==> config.mk <==
export PLATFORM = asap7
export DESIGN_NAME = clk_tick_scheduler
export DESIGN_NICKNAME = d
export VERILOG_FILES = /design/src/rtl/clk_tick_scheduler_pkg.sv /design/src/rtl/clk_tick_scheduler_channel.sv /design/src/rtl/clk_tick_scheduler.sv
export SDC_FILE = /design/constraint.sdc
export NUM_CORES = 1
export LEC_CHECK = 0
export ABC_AREA = 1
export BUFFER_PORTS_ARGS = -buffer_cell BUFx3_ASAP7_75t_R
export CAP_MARGIN = 0
export CORE_MARGIN = 1
export CORE_UTILIZATION = 31
export CORNER = BC
export CTS_CLUSTER_DIAMETER = 10
export DETAILED_ROUTE_END_ITERATION = 16
export SYNTH_ARGS = -nofsm -noshare
export SYNTH_HDL_FRONTEND = slang
export SYNTH_SLANG_ARGS = --single-unit
export TNS_END_PERCENT = 20
==> constraint.sdc <==
# times in ps, capacitances in fF
create_clock -name clk -period 210 [get_ports clk]
set_input_delay 10.5 -clock clk [delete_from_list [all_inputs] [get_ports clk]]
set_output_delay 10.5 -clock clk [all_outputs]
set_load 5 [all_outputs]
==> src/rtl/clk_tick_scheduler_pkg.sv <==
// Shared types and constants for clk_tick_scheduler.
// The WAIT state is only reachable when CLKDIV_WRAP_SYNC_EN is defined.
package clk_tick_pkg;

    localparam int unsigned CHAN_W          = 3;
    localparam int unsigned RST_DIV_DEFAULT = 262143;

    typedef enum logic [1:0] {
        IDLE  = 2'd0,
        APPLY = 2'd1,
        WAIT  = 2'd2
    } state_t;

endpackage

==> src/rtl/clk_tick_scheduler_channel.sv <==
// tick_channel: one divider slice (counter, divisor, enable, tick, square wave).
// CLKDIV_WRAP_SYNC_EN adds a divisor load that lands on the counter boundary.
module tick_channel
    import clk_tick_pkg::*;
#(
    parameter int unsigned   CW      = 19,
    parameter logic [CW-1:0] RST_DIV = CW'(RST_DIV_DEFAULT),
    parameter logic          RST_EN  = 1'b1
) (
    input  logic          clk,
    input  logic          rst,
    input  logic          load,
`ifdef CLKDIV_WRAP_SYNC_EN
    input  logic          sync_load,
    output logic          at_wrap,
    output logic          en_now,
`endif
    input  logic [CW-1:0] new_div,
    input  logic          new_en,
    output logic          tick,
    output logic          sq
);

    logic [CW-1:0] cnt;
    logic [CW-1:0] div;
    logic          en;
    logic          wrap;

    assign wrap = en && (cnt == div);

`ifdef CLKDIV_WRAP_SYNC_EN
    assign at_wrap = wrap;
    assign en_now  = en;
`endif

    // A load takes priority over the boundary, so no tick escapes on an apply cycle.
    always_ff @(posedge clk) begin
        if (!rst) begin
            cnt  <= '0;
            div  <= RST_DIV;
            en   <= RST_EN;
            tick <= 1'b0;
            sq   <= 1'b0;
        end else if (load) begin
            cnt  <= '0;
            div  <= new_div;
            en   <= new_en;
            tick <= 1'b0;
            sq   <= 1'b0;
        end else if (!en) begin
            cnt  <= '0;
            tick <= 1'b0;
            sq   <= 1'b0;
        end else if (wrap) begin
            cnt  <= '0;
            tick <= 1'b1;
            sq   <= ~sq;
`ifdef CLKDIV_WRAP_SYNC_EN
            if (sync_load) begin
                div <= new_div;
            end
`endif
        end else begin
            cnt  <= cnt + 1'b1;
            tick <= 1'b0;
        end
    end

endmodule

==> src/rtl/clk_tick_scheduler.sv <==
// clk_tick_scheduler: NCH clock-enable tick / square-wave generators with a config FSM.
// Define CLKDIV_WRAP_SYNC_EN for boundary-synchronous divisor changes (WAIT state).
module clk_tick_scheduler
    import clk_tick_pkg::*;
#(
    parameter int unsigned    NCH     = 4,
    parameter int unsigned    CW      = 19,
    parameter logic [CW-1:0]  RST_DIV = CW'(RST_DIV_DEFAULT),
    parameter logic [NCH-1:0] RST_EN  = NCH'(4'b0001)
) (
    input  logic              clk,
    input  logic              rst,
    input  logic              cfg_valid,
    output logic              cfg_ready,
    input  logic [CHAN_W-1:0] cfg_chan,
    input  logic [CW-1:0]     cfg_div,
    input  logic              cfg_en,
    output logic              cfg_err,
    output logic [NCH-1:0]    tick,
    output logic [NCH-1:0]    sq,
    output logic [CHAN_W-1:0] busy_chan
);

    state_t         state;
    state_t         state_nx;
    logic [CW-1:0]  lat_div;
    logic           lat_en;
    logic           xfer;
    logic           chan_ok;
    logic [NCH-1:0] tgt_sel;
    logic [NCH-1:0] load_vec;
`ifdef CLKDIV_WRAP_SYNC_EN
    logic [NCH-1:0] req_sel;
    logic [NCH-1:0] sync_vec;
    logic [NCH-1:0] wrap_vec;
    logic [NCH-1:0] en_vec;
    logic           req_en;
    logic           tgt_wrap;
`endif

    assign xfer    = cfg_valid && cfg_ready;
    assign chan_ok = 32'(cfg_chan) < NCH;

    // busy_chan doubles as the latched target index for the APPLY/WAIT cycle.
    always_comb begin
        tgt_sel = '0;
        for (int unsigned i = 0; i < NCH; i++) begin
            tgt_sel[i] = (32'(busy_chan) == i);
        end
    end

`ifdef CLKDIV_WRAP_SYNC_EN
    always_comb begin
        req_sel = '0;
        for (int unsigned i = 0; i < NCH; i++) begin
            req_sel[i] = (32'(cfg_chan) == i);
        end
    end

    assign req_en   = |(req_sel & en_vec);
    assign tgt_wrap = |(tgt_sel & wrap_vec);
`endif

    always_ff @(posedge clk) begin
        if (!rst) begin
            state <= IDLE;
        end else begin
            state <= state_nx;
        end
    end

    always_ff @(posedge clk) begin
        if (!rst) begin
            lat_div   <= '0;
            lat_en    <= 1'b0;
            busy_chan <= '0;
            cfg_err   <= 1'b0;
        end else begin
            cfg_err <= xfer && !chan_ok;
            if (xfer && chan_ok) begin
                lat_div   <= cfg_div;
                lat_en    <= cfg_en;
                busy_chan <= cfg_chan;
            end
        end
    end

    always_comb begin
        state_nx = state;
        case (state)
            IDLE: begin
                if (xfer && chan_ok) begin
`ifdef CLKDIV_WRAP_SYNC_EN
                    state_nx = (cfg_en && req_en) ? WAIT : APPLY;
`else
                    state_nx = APPLY;
`endif
                end
            end
            APPLY: state_nx = IDLE;
`ifdef CLKDIV_WRAP_SYNC_EN
            WAIT: begin
                if (tgt_wrap) begin
                    state_nx = IDLE;
                end
            end
`endif
            default: state_nx = IDLE;
        endcase
    end

    always_comb begin
        cfg_ready = (state == IDLE);
        load_vec  = (state == APPLY) ? tgt_sel : '0;
`ifdef CLKDIV_WRAP_SYNC_EN
        sync_vec  = (state == WAIT) ? tgt_sel : '0;
`endif
    end

    for (genvar g = 0; g < NCH; g++) begin : g_ch
        tick_channel #(
            .CW      (CW),
            .RST_DIV (RST_DIV),
            .RST_EN  (RST_EN[g])
        ) u_ch (
            .clk       (clk),
            .rst       (rst),
            .load      (load_vec[g]),
`ifdef CLKDIV_WRAP_SYNC_EN
            .sync_load (sync_vec[g]),
            .at_wrap   (wrap_vec[g]),
            .en_now    (en_vec[g]),
`endif
            .new_div   (lat_div),
            .new_en    (lat_en),
            .tick      (tick[g]),
            .sq        (sq[g])
        );
    end

endmodule

==> flow_summary.ini, run 1 <==
[run_status]
run_status = finished clean

[cts]
h-tree-depth = 4
post-cts-setup-buffers = 0
cts-buffers-inserted = 17
cts.sinks = 189
cts_max_path_buffers = 2
insertion_delay_ps = 62
clkSlewWorstSetupHoldPaths_ps = 16
cts_tree = done
clockRootBuffer = BUFx8

[sta]
slew_violations = 0
fin_crit_ps = 199
grt_setup_unrepaired = false
finalClockSkew_ps = 6.28
final.setup.tns_ps = 0
min_period_over_period = 0.949
maxSlewHeadroom = 0.737
layout_setup_ws_ps = 10.7
worstMarginPinSlew_ps = 84.3
fmax_mhz = 5020
setup_violations = 0
final-hold-violation-count = 0

[global_route]
overflow = 0
grt_max_degree = 37
grt_pass1_wl_mm = 4.18
grt_pass1_vias = 8200
grt_use_total = 0.0598

[route]
drtPass1Iterations = 4
drc = 0
drt_iter0_markers = 173
routed_wirelength_mm = 2.66
routedWlPerCell_um = 1.99
postRouteAntennaNets = 0
via_count = 8543
viasPerCell = 6.38

[synth]
yosys.area.top_type = DFFHQNx1
postSynthAreaPerCell_um2 = 0.140
syn_area_um2 = 142
synthTopCellsByArea = DFFHQNx1 (39%), XNOR2x2 (8.1%), NOR2x1 (7.5%), XOR2x2 (6.7%), OAI21x1 (6.0%)
syn_inst = 1011
synth_top_area_frac = 0.389
ys_ff_latch = 189
synthDistinctLibCells = 33
yosys_warnings = 1
synth_nets = 1037
ys_seq_area_frac = 0.389

[placement]
pre_cts_slack_ps = 14.5
dp_cells = 1208
place_area_um2 = 150
portBuffers = 38
gp_congestion = 0.545
dp_hpwl_mm = 1.96

[cells_and_area]
syn_to_final_growth_pct = 17.1
drive_gt1_frac = 0.348
diodes = 0
finalInstanceArea_um2 = 166
fillers = 1982
fin_cells = 1338
nNetsFinal = 1195

[die]
die_area_um2 = 547
die_w_um = 23.4
core_area_um2 = 449
pin_count = 39
die_h_um = 23.4
fp-row-count = 78
start_util = 0.316

[worst_setup_path]
path_max_fanout = 18
crit_type = reg2reg
crit_path_start_kind = flop
critPathRequiredTime_ps = 257
end_kind = flop
cp_data_arrival_time_ps = 246

[min_path]
min_path_type = in2reg

[job]
drv_cap = 0

[pwr]
combPwrFrac = 0.054
ir_drop_uv = 10500
power_per_cell_area_nw_per_um2 = 19400
p_sw_frac = 0.235
p_int_mw = 2.47
clockPowerShare = 0.511
p_leak_nw = 108
p_switching_mw = 0.758
p_seq_frac = 0.435
==> metal layers <==
metal	up-vias	wire, um	track usage	share of wire
M3	208	1300	0.120	0.49
M5	0	51	0.0136	0.019
M4	41	103	0.0125	0.039
M7	-	0	0	0
M6	0	0	0	0
M2	4742	1200	0.144	0.45
M1	3552	-	-	-
==> what timing repair did <==
action	4_1_cts	5_1_grt
endpoints found under the setup margin	0	1
hold buffers	98	0
gates resized for setup	0	0
endpoints found under the hold margin	35	0
==> final timing paths <==
kind | depth (start not counted) | to | start | slack (ps)
max reg2reg | 7 | g_ch[0].u_ch.cnt[12]$_SDFF_PP0_ | g_ch[0].u_ch.cnt[4]$_SDFF_PP0_ | 11
min reg2reg | 2 | g_ch[2].u_ch.sq$_SDFFE_PP0P_ | g_ch[2].u_ch.sq$_SDFFE_PP0P_ | 42
max | 7 | g_ch[0].u_ch.cnt[12]$_SDFF_PP0_ | g_ch[0].u_ch.cnt[4]$_SDFF_PP0_ | 11
min | 6 | lat_div[2]$_SDFFE_PN0P_ | cfg_div[2] | 6
==> logic make-up after synthesis <==
group	synth area share
AOI/OAI and AO/OA	0.163
xor gates and xnor gates	0.149
buffers and inverters	0.0658
DFF	0.389
and+or+nand+nor	0.233
==> cell type report <==
cell class              count  area, um^2  area share
flip-flops and latches    189        55.1       0.332
clock inverters            10        2.06      0.0124
well taps                 156        4.55      0.0274
multi-input cells         669        77.3       0.466
clock buffers              22        6.88      0.0414
repair buffers            189        15.5      0.0931
inverters                 103        4.68      0.0282
==> state kept, by name (all words and copies together), names as in the netlist <==
name            cells
g_ch.u_ch.sq        4
cfg_err             1
lat_div            19
state               1
g_ch.u_ch.tick      4
g_ch.u_ch.cnt      76
lat_en              1
g_ch.u_ch.en        4
busy_chan           3
g_ch.u_ch.div      76
==> Yosys cell counts <==
| cell | instances |
|---|---|
| OR2x2 | 1 |
| AND2x2 | 16 |
| OA211x2 | 1 |
| NOR2x1 | 122 |
| XOR2x2 | 59 |
| AO21x1 | 95 |
| BUFx12f | 2 |
| BUFx4 | 1 |
| OA21x2 | 5 |
| AO22x1 | 22 |
| INVx4 | 2 |
| INVx3 | 1 |
| OAI21x1 | 73 |
| AND3x1 | 20 |
| AOI21x1 | 12 |
| NAND3x1 | 30 |
| INVx2 | 4 |
| XNOR2x2 | 72 |
| INVx1 | 96 |
| BUFx3 | 6 |
| BUFx6f | 7 |
| AOI22x1 | 9 |
| NAND2x2 | 3 |
| AND3x2 | 1 |
| BUFx2 | 34 |
| NOR3x1 | 15 |
| XNOR2x1 | 1 |
| DFFHQNx1 | 189 |
| OR5x1 | 1 |
| NOR2x2 | 24 |
| NAND2x1 | 73 |
| AND4x1 | 6 |
| OR4x1 | 8 |
==> power groups by stage <==
stage / sequential [mW] / combinational, mW / clock (mW)
CTS: 1.40 / 0.175 / 1.66
detailed placement: 1.45 / 0.136 / 0
global route: 1.40 / 0.183 / 1.71
global placement: 1.45 / 0.135 / 0
finish: 1.40 / 0.176 / 1.65
floorplan: 1.44 / 0.104 / 0
==> metrics by stage <==
stage,hold WS [ps],power [mW],utilization
after floorplan,10.6,1.55,-
final,6.44,3.22,0.370
after CTS,4.88,3.24,0.370
after detailed placement,24.0,1.58,0.334
after global routing,6.33,3.29,0.370
after global placement,23.9,1.58,0.334
==> cells in the final DEF, fill, tap and decap left out, types with 22 or more instances in the layout <==
master | Yosys | routed
NAND3x1 | 30 | 30
DFFHQNx1 | 189 | 188
NAND2x1 | 73 | 73
XNOR2x2 | 72 | 72
BUFx2 | 34 | 98
NOR2x1 | 122 | 122
INVx1 | 96 | 96
AO22x1 | 22 | 22
AO21x1 | 95 | 95
OAI21x1 | 73 | 73
BUFx3 | 6 | 85
NOR2x2 | 24 | 24
XOR2x2 | 59 | 59
==> worst max-delay path, cell delays in order (launching register included) <==
cell and delay, ps:
DFFHQNx1 52, XNOR2x2 32, NAND2x1 10, NOR2x1 13
NAND3x1 21, OAI21x1 11, BUFx6f 20, NOR3x1 12
Note: power is estimated with default switching activity, not from simulation.
==> run 2, diff against run 1 <==
clock period = 167 ps   (was 210 ps; I/O delays follow)
==> run 2 against run 1 <==
Via count is 9.3% higher. Largest cell class unchanged. Power increased by 21%. The flow now finishes with violations (hold timing, setup timing). Utilization increased by 4.4 points. Die area unchanged. Clock skew grew 0.097 ps. Setup slack worse by 25 ps. Count of clock-buffer cells in the layout fell by 4.
==> flow_summary.ini, run 2 (synthesis gave the netlist of run 1 again) <==
[pwr]
combPwrFrac = 0.065
p_leak_nw = 136
p_int_mw = 2.89
ir_drop_uv = 9740
power_per_cell_area_nw_per_um2 = 20900
power_mw = 3.89
clockPowerShare = 0.482
p_sw_frac = 0.256
p_seq_frac = 0.453
p_switching_mw = 0.996

[worst_setup_path]
reg2reg_depth = 7
slowest_stage = DFFHQNx1
r2r-end = g_ch[3].u_ch.cnt[0]$_SDFF_PP0_
critPathMaxStageDelay_ps = 44
crit_path_start_kind = flop
crit_type = reg2reg
cpMostUsedCell = NAND3x1
timing.rr.start = g_ch[3].u_ch.div[7]$_SDFFE_PN1P_
cp_data_arrival_time_ps = 232
end_kind = flop
r2r_slack_ps = -14
crit_chain = XNOR2x2 -> NAND3x1 -> NOR2x1 -> NAND3x1 -> NAND2x2 -> BUFx6f -> NOR2x2
critPathRequiredTime_ps = 218
path_max_fanout = 7

[min_path]
hold_start = rst
hold_end = g_ch[1].u_ch.div[15]$_SDFFE_PN1P_
min_path_type = in2reg
hold_depth = 5

[sta]
min_period_over_period = 1.08
maxSlewHeadroom = 0.785
fin_crit_ps = 181
fmax_mhz = 5530
setup_violations = 76
final-hold-violation-count = 2
finalClockSkew_ps = 6.38
grt_setup_unrepaired = true
hold_ws_ps = -0.353
slew_violations = 0
worstMarginPinSlew_ps = 68.8
layout_setup_ws_ps = -13.8

[die]
die_area_um2 = 547
die_w_um = 23.4
fp-row-count = 78
die_h_um = 23.4
start_util = 0.316
core_area_um2 = 449
pin_count = 39

[placement]
place_area_um2 = 168
portBuffers = 38
gp_congestion = 0.556
dp_hpwl_mm = 2.12

[global_route]
grt_use_total = 0.0640
grt_max_degree = 24
grt_pass1_wl_mm = 4.47
overflow = 0
grt_pass1_vias = 8855

[route]
postRouteAntennaNets = 0
via_count = 9339
routedWlPerCell_um = 1.83
drt_iter0_markers = 157
viasPerCell = 6.01
wl_m4_um = 94
drt-m2-wl_mm = 1.27
drc = 0
drtPass1Iterations = 3
routed_wirelength_mm = 2.85
wl_m3_mm = 1.42

[cts]
cts_max_path_buffers = 2
h-tree-depth = 4
cts.sinks = 189
clockRootBuffer = BUFx8
insertion_delay_ps = 63
cts_tree = done
cts-buffers-inserted = 17
clkSlewWorstSetupHoldPaths_ps = 14

[cells_and_area]
diodes = 0
drive_gt1_frac = 0.464
nNetsFinal = 1411
finalInstanceArea_um2 = 186
final_common_cell = BUFx3
syn_to_final_growth_pct = 31.2
final_cell_mix = BUFx3 (285), DFFHQNx1 (184), NOR2x1 (117)
reg_top3 = g_ch.u_ch.cnt: 76 flops, g_ch.u_ch.div: 76 flops, lat_div: 19 flops

[run_status]
run_status = complete, but fails checks
violations = hold timing, setup timing

[job]
drv_cap = 0
-- run 2: how the worst max path moves through the flow --
stage                                                  from                              end  slack [ps]  depth (start not counted)
after CTS                 g_ch[2].u_ch.div[10]$_SDFFE_PN1P_   g_ch[2].u_ch.cnt[1]$_SDFF_PP0_         -10                          8
after global placement      g_ch[2].u_ch.cnt[17]$_SDFF_PP0_  g_ch[2].u_ch.cnt[17]$_SDFF_PP0_         -15                          8
after floorplan                       state[0]$_SDFFE_PN0P_   g_ch[3].u_ch.cnt[6]$_SDFF_PP0_         -37                          9
final                      g_ch[3].u_ch.div[7]$_SDFFE_PN1P_   g_ch[3].u_ch.cnt[0]$_SDFF_PP0_         -14                          7
after detailed placement     g_ch[3].u_ch.cnt[0]$_SDFF_PP0_  g_ch[3].u_ch.cnt[12]$_SDFF_PP0_         -15                          7
after global routing         g_ch[3].u_ch.cnt[3]$_SDFF_PP0_  g_ch[3].u_ch.cnt[10]$_SDFF_PP0_         -17                          7
-- run 2: repair_timing --
item | CTS | global route
pin swaps | 36 | 28
hold endpoints to repair | 38 | 0
setup buffers | 10 | 10
hold buffers | 97 | 0
endpoints found under the setup margin | 97 | 125
resized for setup | 14 | 18
-- run 2: power groups by stage --
stage,clock network [mW],registers (mW),logic [mW]
6_report,1.87,1.76,0.254
5_1_grt,1.94,1.76,0.264
4_1_cts,1.89,1.76,0.252
3_5_place_dp,0,1.82,0.202
3_3_place_gp,0,1.82,0.201
2_1_floorplan,0,1.82,0.131
-- run 2: cell type report --
class	instances	area, um^2
clock buffers	18	5.42
clock inverters	14	2.52
fillers	2025	263
inverters	103	4.75
multi-input cells	669	78.3
flip-flops and latches	189	55.2
well taps	156	4.55
repair buffers	405	35.3
-- run 2: worst max-delay path: cells and delay by family, from the launching register on --
kind	cells	cell delay (ps)
XOR/XNOR	1	31
buffers and inverters	1	20
flip-flops	1	44
AND/OR/NAND/NOR	5	70
-- run 2: metal layers --
layer,vias to the layer above,track usage,part of all wire
M1,3983,-,-
M2,5093,0.152,0.44
M3,210,0.129,0.50
M4,53,0.0143,0.033
M5,0,0.0154,0.024
M6,0,0,0
M7,-,0,0
-- run 2: stage by stage --
step | instances | worst slack (ps) | hold slack (ps) | setup TNS, ps | util
5_1_grt | 1554 | -17.0 | 2.57 | -879 | 0.414
3_5_place_dp | 1407 | -14.7 | 21.0 | -840 | 0.374
2_1_floorplan | 1011 | -36.7 | 8.48 | -2279 | -
6_report | 1554 | -13.8 | -0.353 | -517 | 0.414
3_3_place_gp | 1407 | -14.5 | 20.7 | -828 | 0.374
4_1_cts | 1546 | -9.98 | 0.597 | -421 | 0.411
==> run 3, diff against run 2 <==
MAX_ROUTING_LAYER = M5   (was unset)
==> run 3 against run 2 <==
Fmax down 0.40%. Clock skew rose by 2.2 ps. Critical path type unchanged. Hold slack improved by 4.3 ps. Global-route usage increased by 1.9 points. Sequential share of layout area down 0.065 points. Final area increased by 0.22%. Setup slack worse by 0.72 ps. Largest cell class unchanged. Sequential cell count stayed put. Via count up 2.1%. Die area stayed put. The flow finishes with violations (setup timing). Count of clock-buffer cells in the layout increased by 1. Highest routed layer unchanged.
==> flow_summary.ini, run 3 (synthesis gave the netlist of run 1 again) <==
[run_status]
run_status = complete, but fails checks
violations = setup timing

[placement]
gp_congestion = 0.592
pre_cts_slack_ps = -14.7
dp_hpwl_mm = 2.14
portBuffers = 38

[route]
wl_m3_mm = 1.44
via_count = 9539
routedWlPerCell_um = 1.86
top_layer = M5
wl_m4_um = 101
drt-m2-wl_mm = 1.29
postRouteAntennaNets = 0
drc = 0
viasPerCell = 6.12
drt_iter0_markers = 142
drtPass1Iterations = 3
routed_wirelength_mm = 2.90

[cells_and_area]
fin_util = 0.415
final_common_cell = BUFx3
nNetsFinal = 1416
diodes = 0
reg_top3 = g_ch.u_ch.cnt: 76 flops, g_ch.u_ch.div: 76 flops, lat_div: 19 flops
final_cell_mix = BUFx3 (289), DFFHQNx1 (184), NOR2x1 (118)
syn_to_final_growth_pct = 31.5
drive_gt1_frac = 0.466

[worst_setup_path]
r2r-end = g_ch[3].u_ch.cnt[5]$_SDFF_PP0_
reg2reg_depth = 7
slowest_stage = DFFHQNx1
crit_family = simple AND/OR/NAND/NOR gates
critPathRequiredTime_ps = 217
crit_type = reg2reg
path_max_fanout = 7
timing.rr.start = g_ch[3].u_ch.cnt[11]$_SDFF_PP0_
cp_data_arrival_time_ps = 231
cpMostUsedCell = NAND3x1
critPathMaxStageDelay_ps = 42
crit_chain = XNOR2x2 -> NAND3x1 -> NOR2x1 -> NAND3x1 -> NAND2x2 -> BUFx6f -> NOR2x2
end_kind = flop
r2r_slack_ps = -15
crit_path_start_kind = flop
path_buf_inv = 1

[pwr]
combPwrFrac = 0.065
p_switching_mw = 0.971
p_int_mw = 2.95
p_leak_nw = 137
clockPowerShare = 0.486
ir_drop_uv = 10300
p_sw_frac = 0.248
p_seq_frac = 0.449
power_mw = 3.92
power_per_cell_area_nw_per_um2 = 21000

[cts]
clockRootBuffer = BUFx8
cts_max_path_buffers = 2
insertion_delay_ps = 64
clkSlewWorstSetupHoldPaths_ps = 14
cts_tree = done
h-tree-depth = 4
cts-buffers-inserted = 17
cts.sinks = 189

[sta]
layout_setup_ws_ps = -14.6
min_period_over_period = 1.09
worstMarginPinSlew_ps = 71.1
finalClockSkew_ps = 8.57
grt_setup_unrepaired = true
hold_ws_ps = 3.95
slew_violations = 0
fin_crit_ps = 182
final-hold-violation-count = 0
setup_violations = 95
maxSlewHeadroom = 0.778
fmax_mhz = 5510

[global_route]
overflow = 0
grt_use_total = 0.0833
grt_max_degree = 24
grt_pass1_vias = 8876
grt_pass1_wl_mm = 4.48

[die]
pin_count = 39
core_area_um2 = 449
die_h_um = 23.4
die_w_um = 23.4
fp-row-count = 78
die_area_um2 = 547
start_util = 0.316

[job]
drv_cap = 0

[min_path]
hold_end = lat_div[11]$_SDFFE_PN0P_
hold_depth = 6
hold_start = cfg_div[11]
min_path_type = in2reg
[run 3: worst reg2reg max path, stage delays in order (launching register included)]
cell and delay, ps:
DFFHQNx1 42, XNOR2x2 30, NAND3x1 15, NOR2x1 14
NAND3x1 21, NAND2x2 15, BUFx6f 22, NOR2x2 12
[run 3: layout make-up]
type / count / area, um^2
well taps: 156 / 4.55
flip-flops and latches: 189 / 55.2
repair buffers: 410 / 35.8
clock inverters: 12 / 2.03
clock buffers: 19 / 5.86
inverters: 103 / 4.80
multi-input cells: 669 / 78.2
fillers: 2069 / 263
[run 3: routing by layer]
layer | up-vias | track usage
M7 | - | -
M6 | 0 | -
M5 | 0 | 0.0142
M4 | 47 | 0.0125
M3 | 222 | 0.131
M2 | 5278 | 0.153
M1 | 3992 | -
[run 3: worst max-delay path by stage]
| stage | start | depth (start not counted) | end | slack, ps |
|---|---|---|---|---|
| after detailed placement | g_ch[3].u_ch.cnt[0]$_SDFF_PP0_ | 7 | g_ch[3].u_ch.cnt[12]$_SDFF_PP0_ | -15 |
| after global routing | g_ch[2].u_ch.cnt[17]$_SDFF_PP0_ | 8 | g_ch[2].u_ch.cnt[1]$_SDFF_PP0_ | -20 |
| final | g_ch[3].u_ch.cnt[11]$_SDFF_PP0_ | 7 | g_ch[3].u_ch.cnt[5]$_SDFF_PP0_ | -15 |
| after floorplan | state[0]$_SDFFE_PN0P_ | 9 | g_ch[3].u_ch.cnt[6]$_SDFF_PP0_ | -37 |
| after global placement | g_ch[3].u_ch.cnt[0]$_SDFF_PP0_ | 7 | g_ch[3].u_ch.cnt[12]$_SDFF_PP0_ | -14 |
| after CTS | g_ch[3].u_ch.cnt[0]$_SDFF_PP0_ | 8 | g_ch[3].u_ch.cnt[11]$_SDFF_PP0_ | -13 |
[run 3: repair_timing]
item,4_1_cts,5_1_grt
pin swaps,37,36
hold buffers,97,1
endpoints found under the setup margin,98,138
hold endpoints to repair,39,2
cloned,0,3
resized for setup,10,28
setup buffers,5,14
[run 3: through the flow]
stage	area, um^2	setup TNS [ps]	instances
6_report	186	-590	1558
4_1_cts	184	-591	1540
3_5_place_dp	168	-948	1407
3_3_place_gp	168	-882	1407
5_1_grt	186	-1111	1558
2_1_floorplan	142	-2279	1011
[run 3: power groups by stage]
stage	clock network (mW)	registers [mW]	logic (mW)
2_1_floorplan	0	1.82	0.131
5_1_grt	1.98	1.76	0.265
6_report	1.91	1.76	0.256
3_5_place_dp	0	1.82	0.202
3_3_place_gp	0	1.82	0.201
4_1_cts	1.92	1.76	0.252
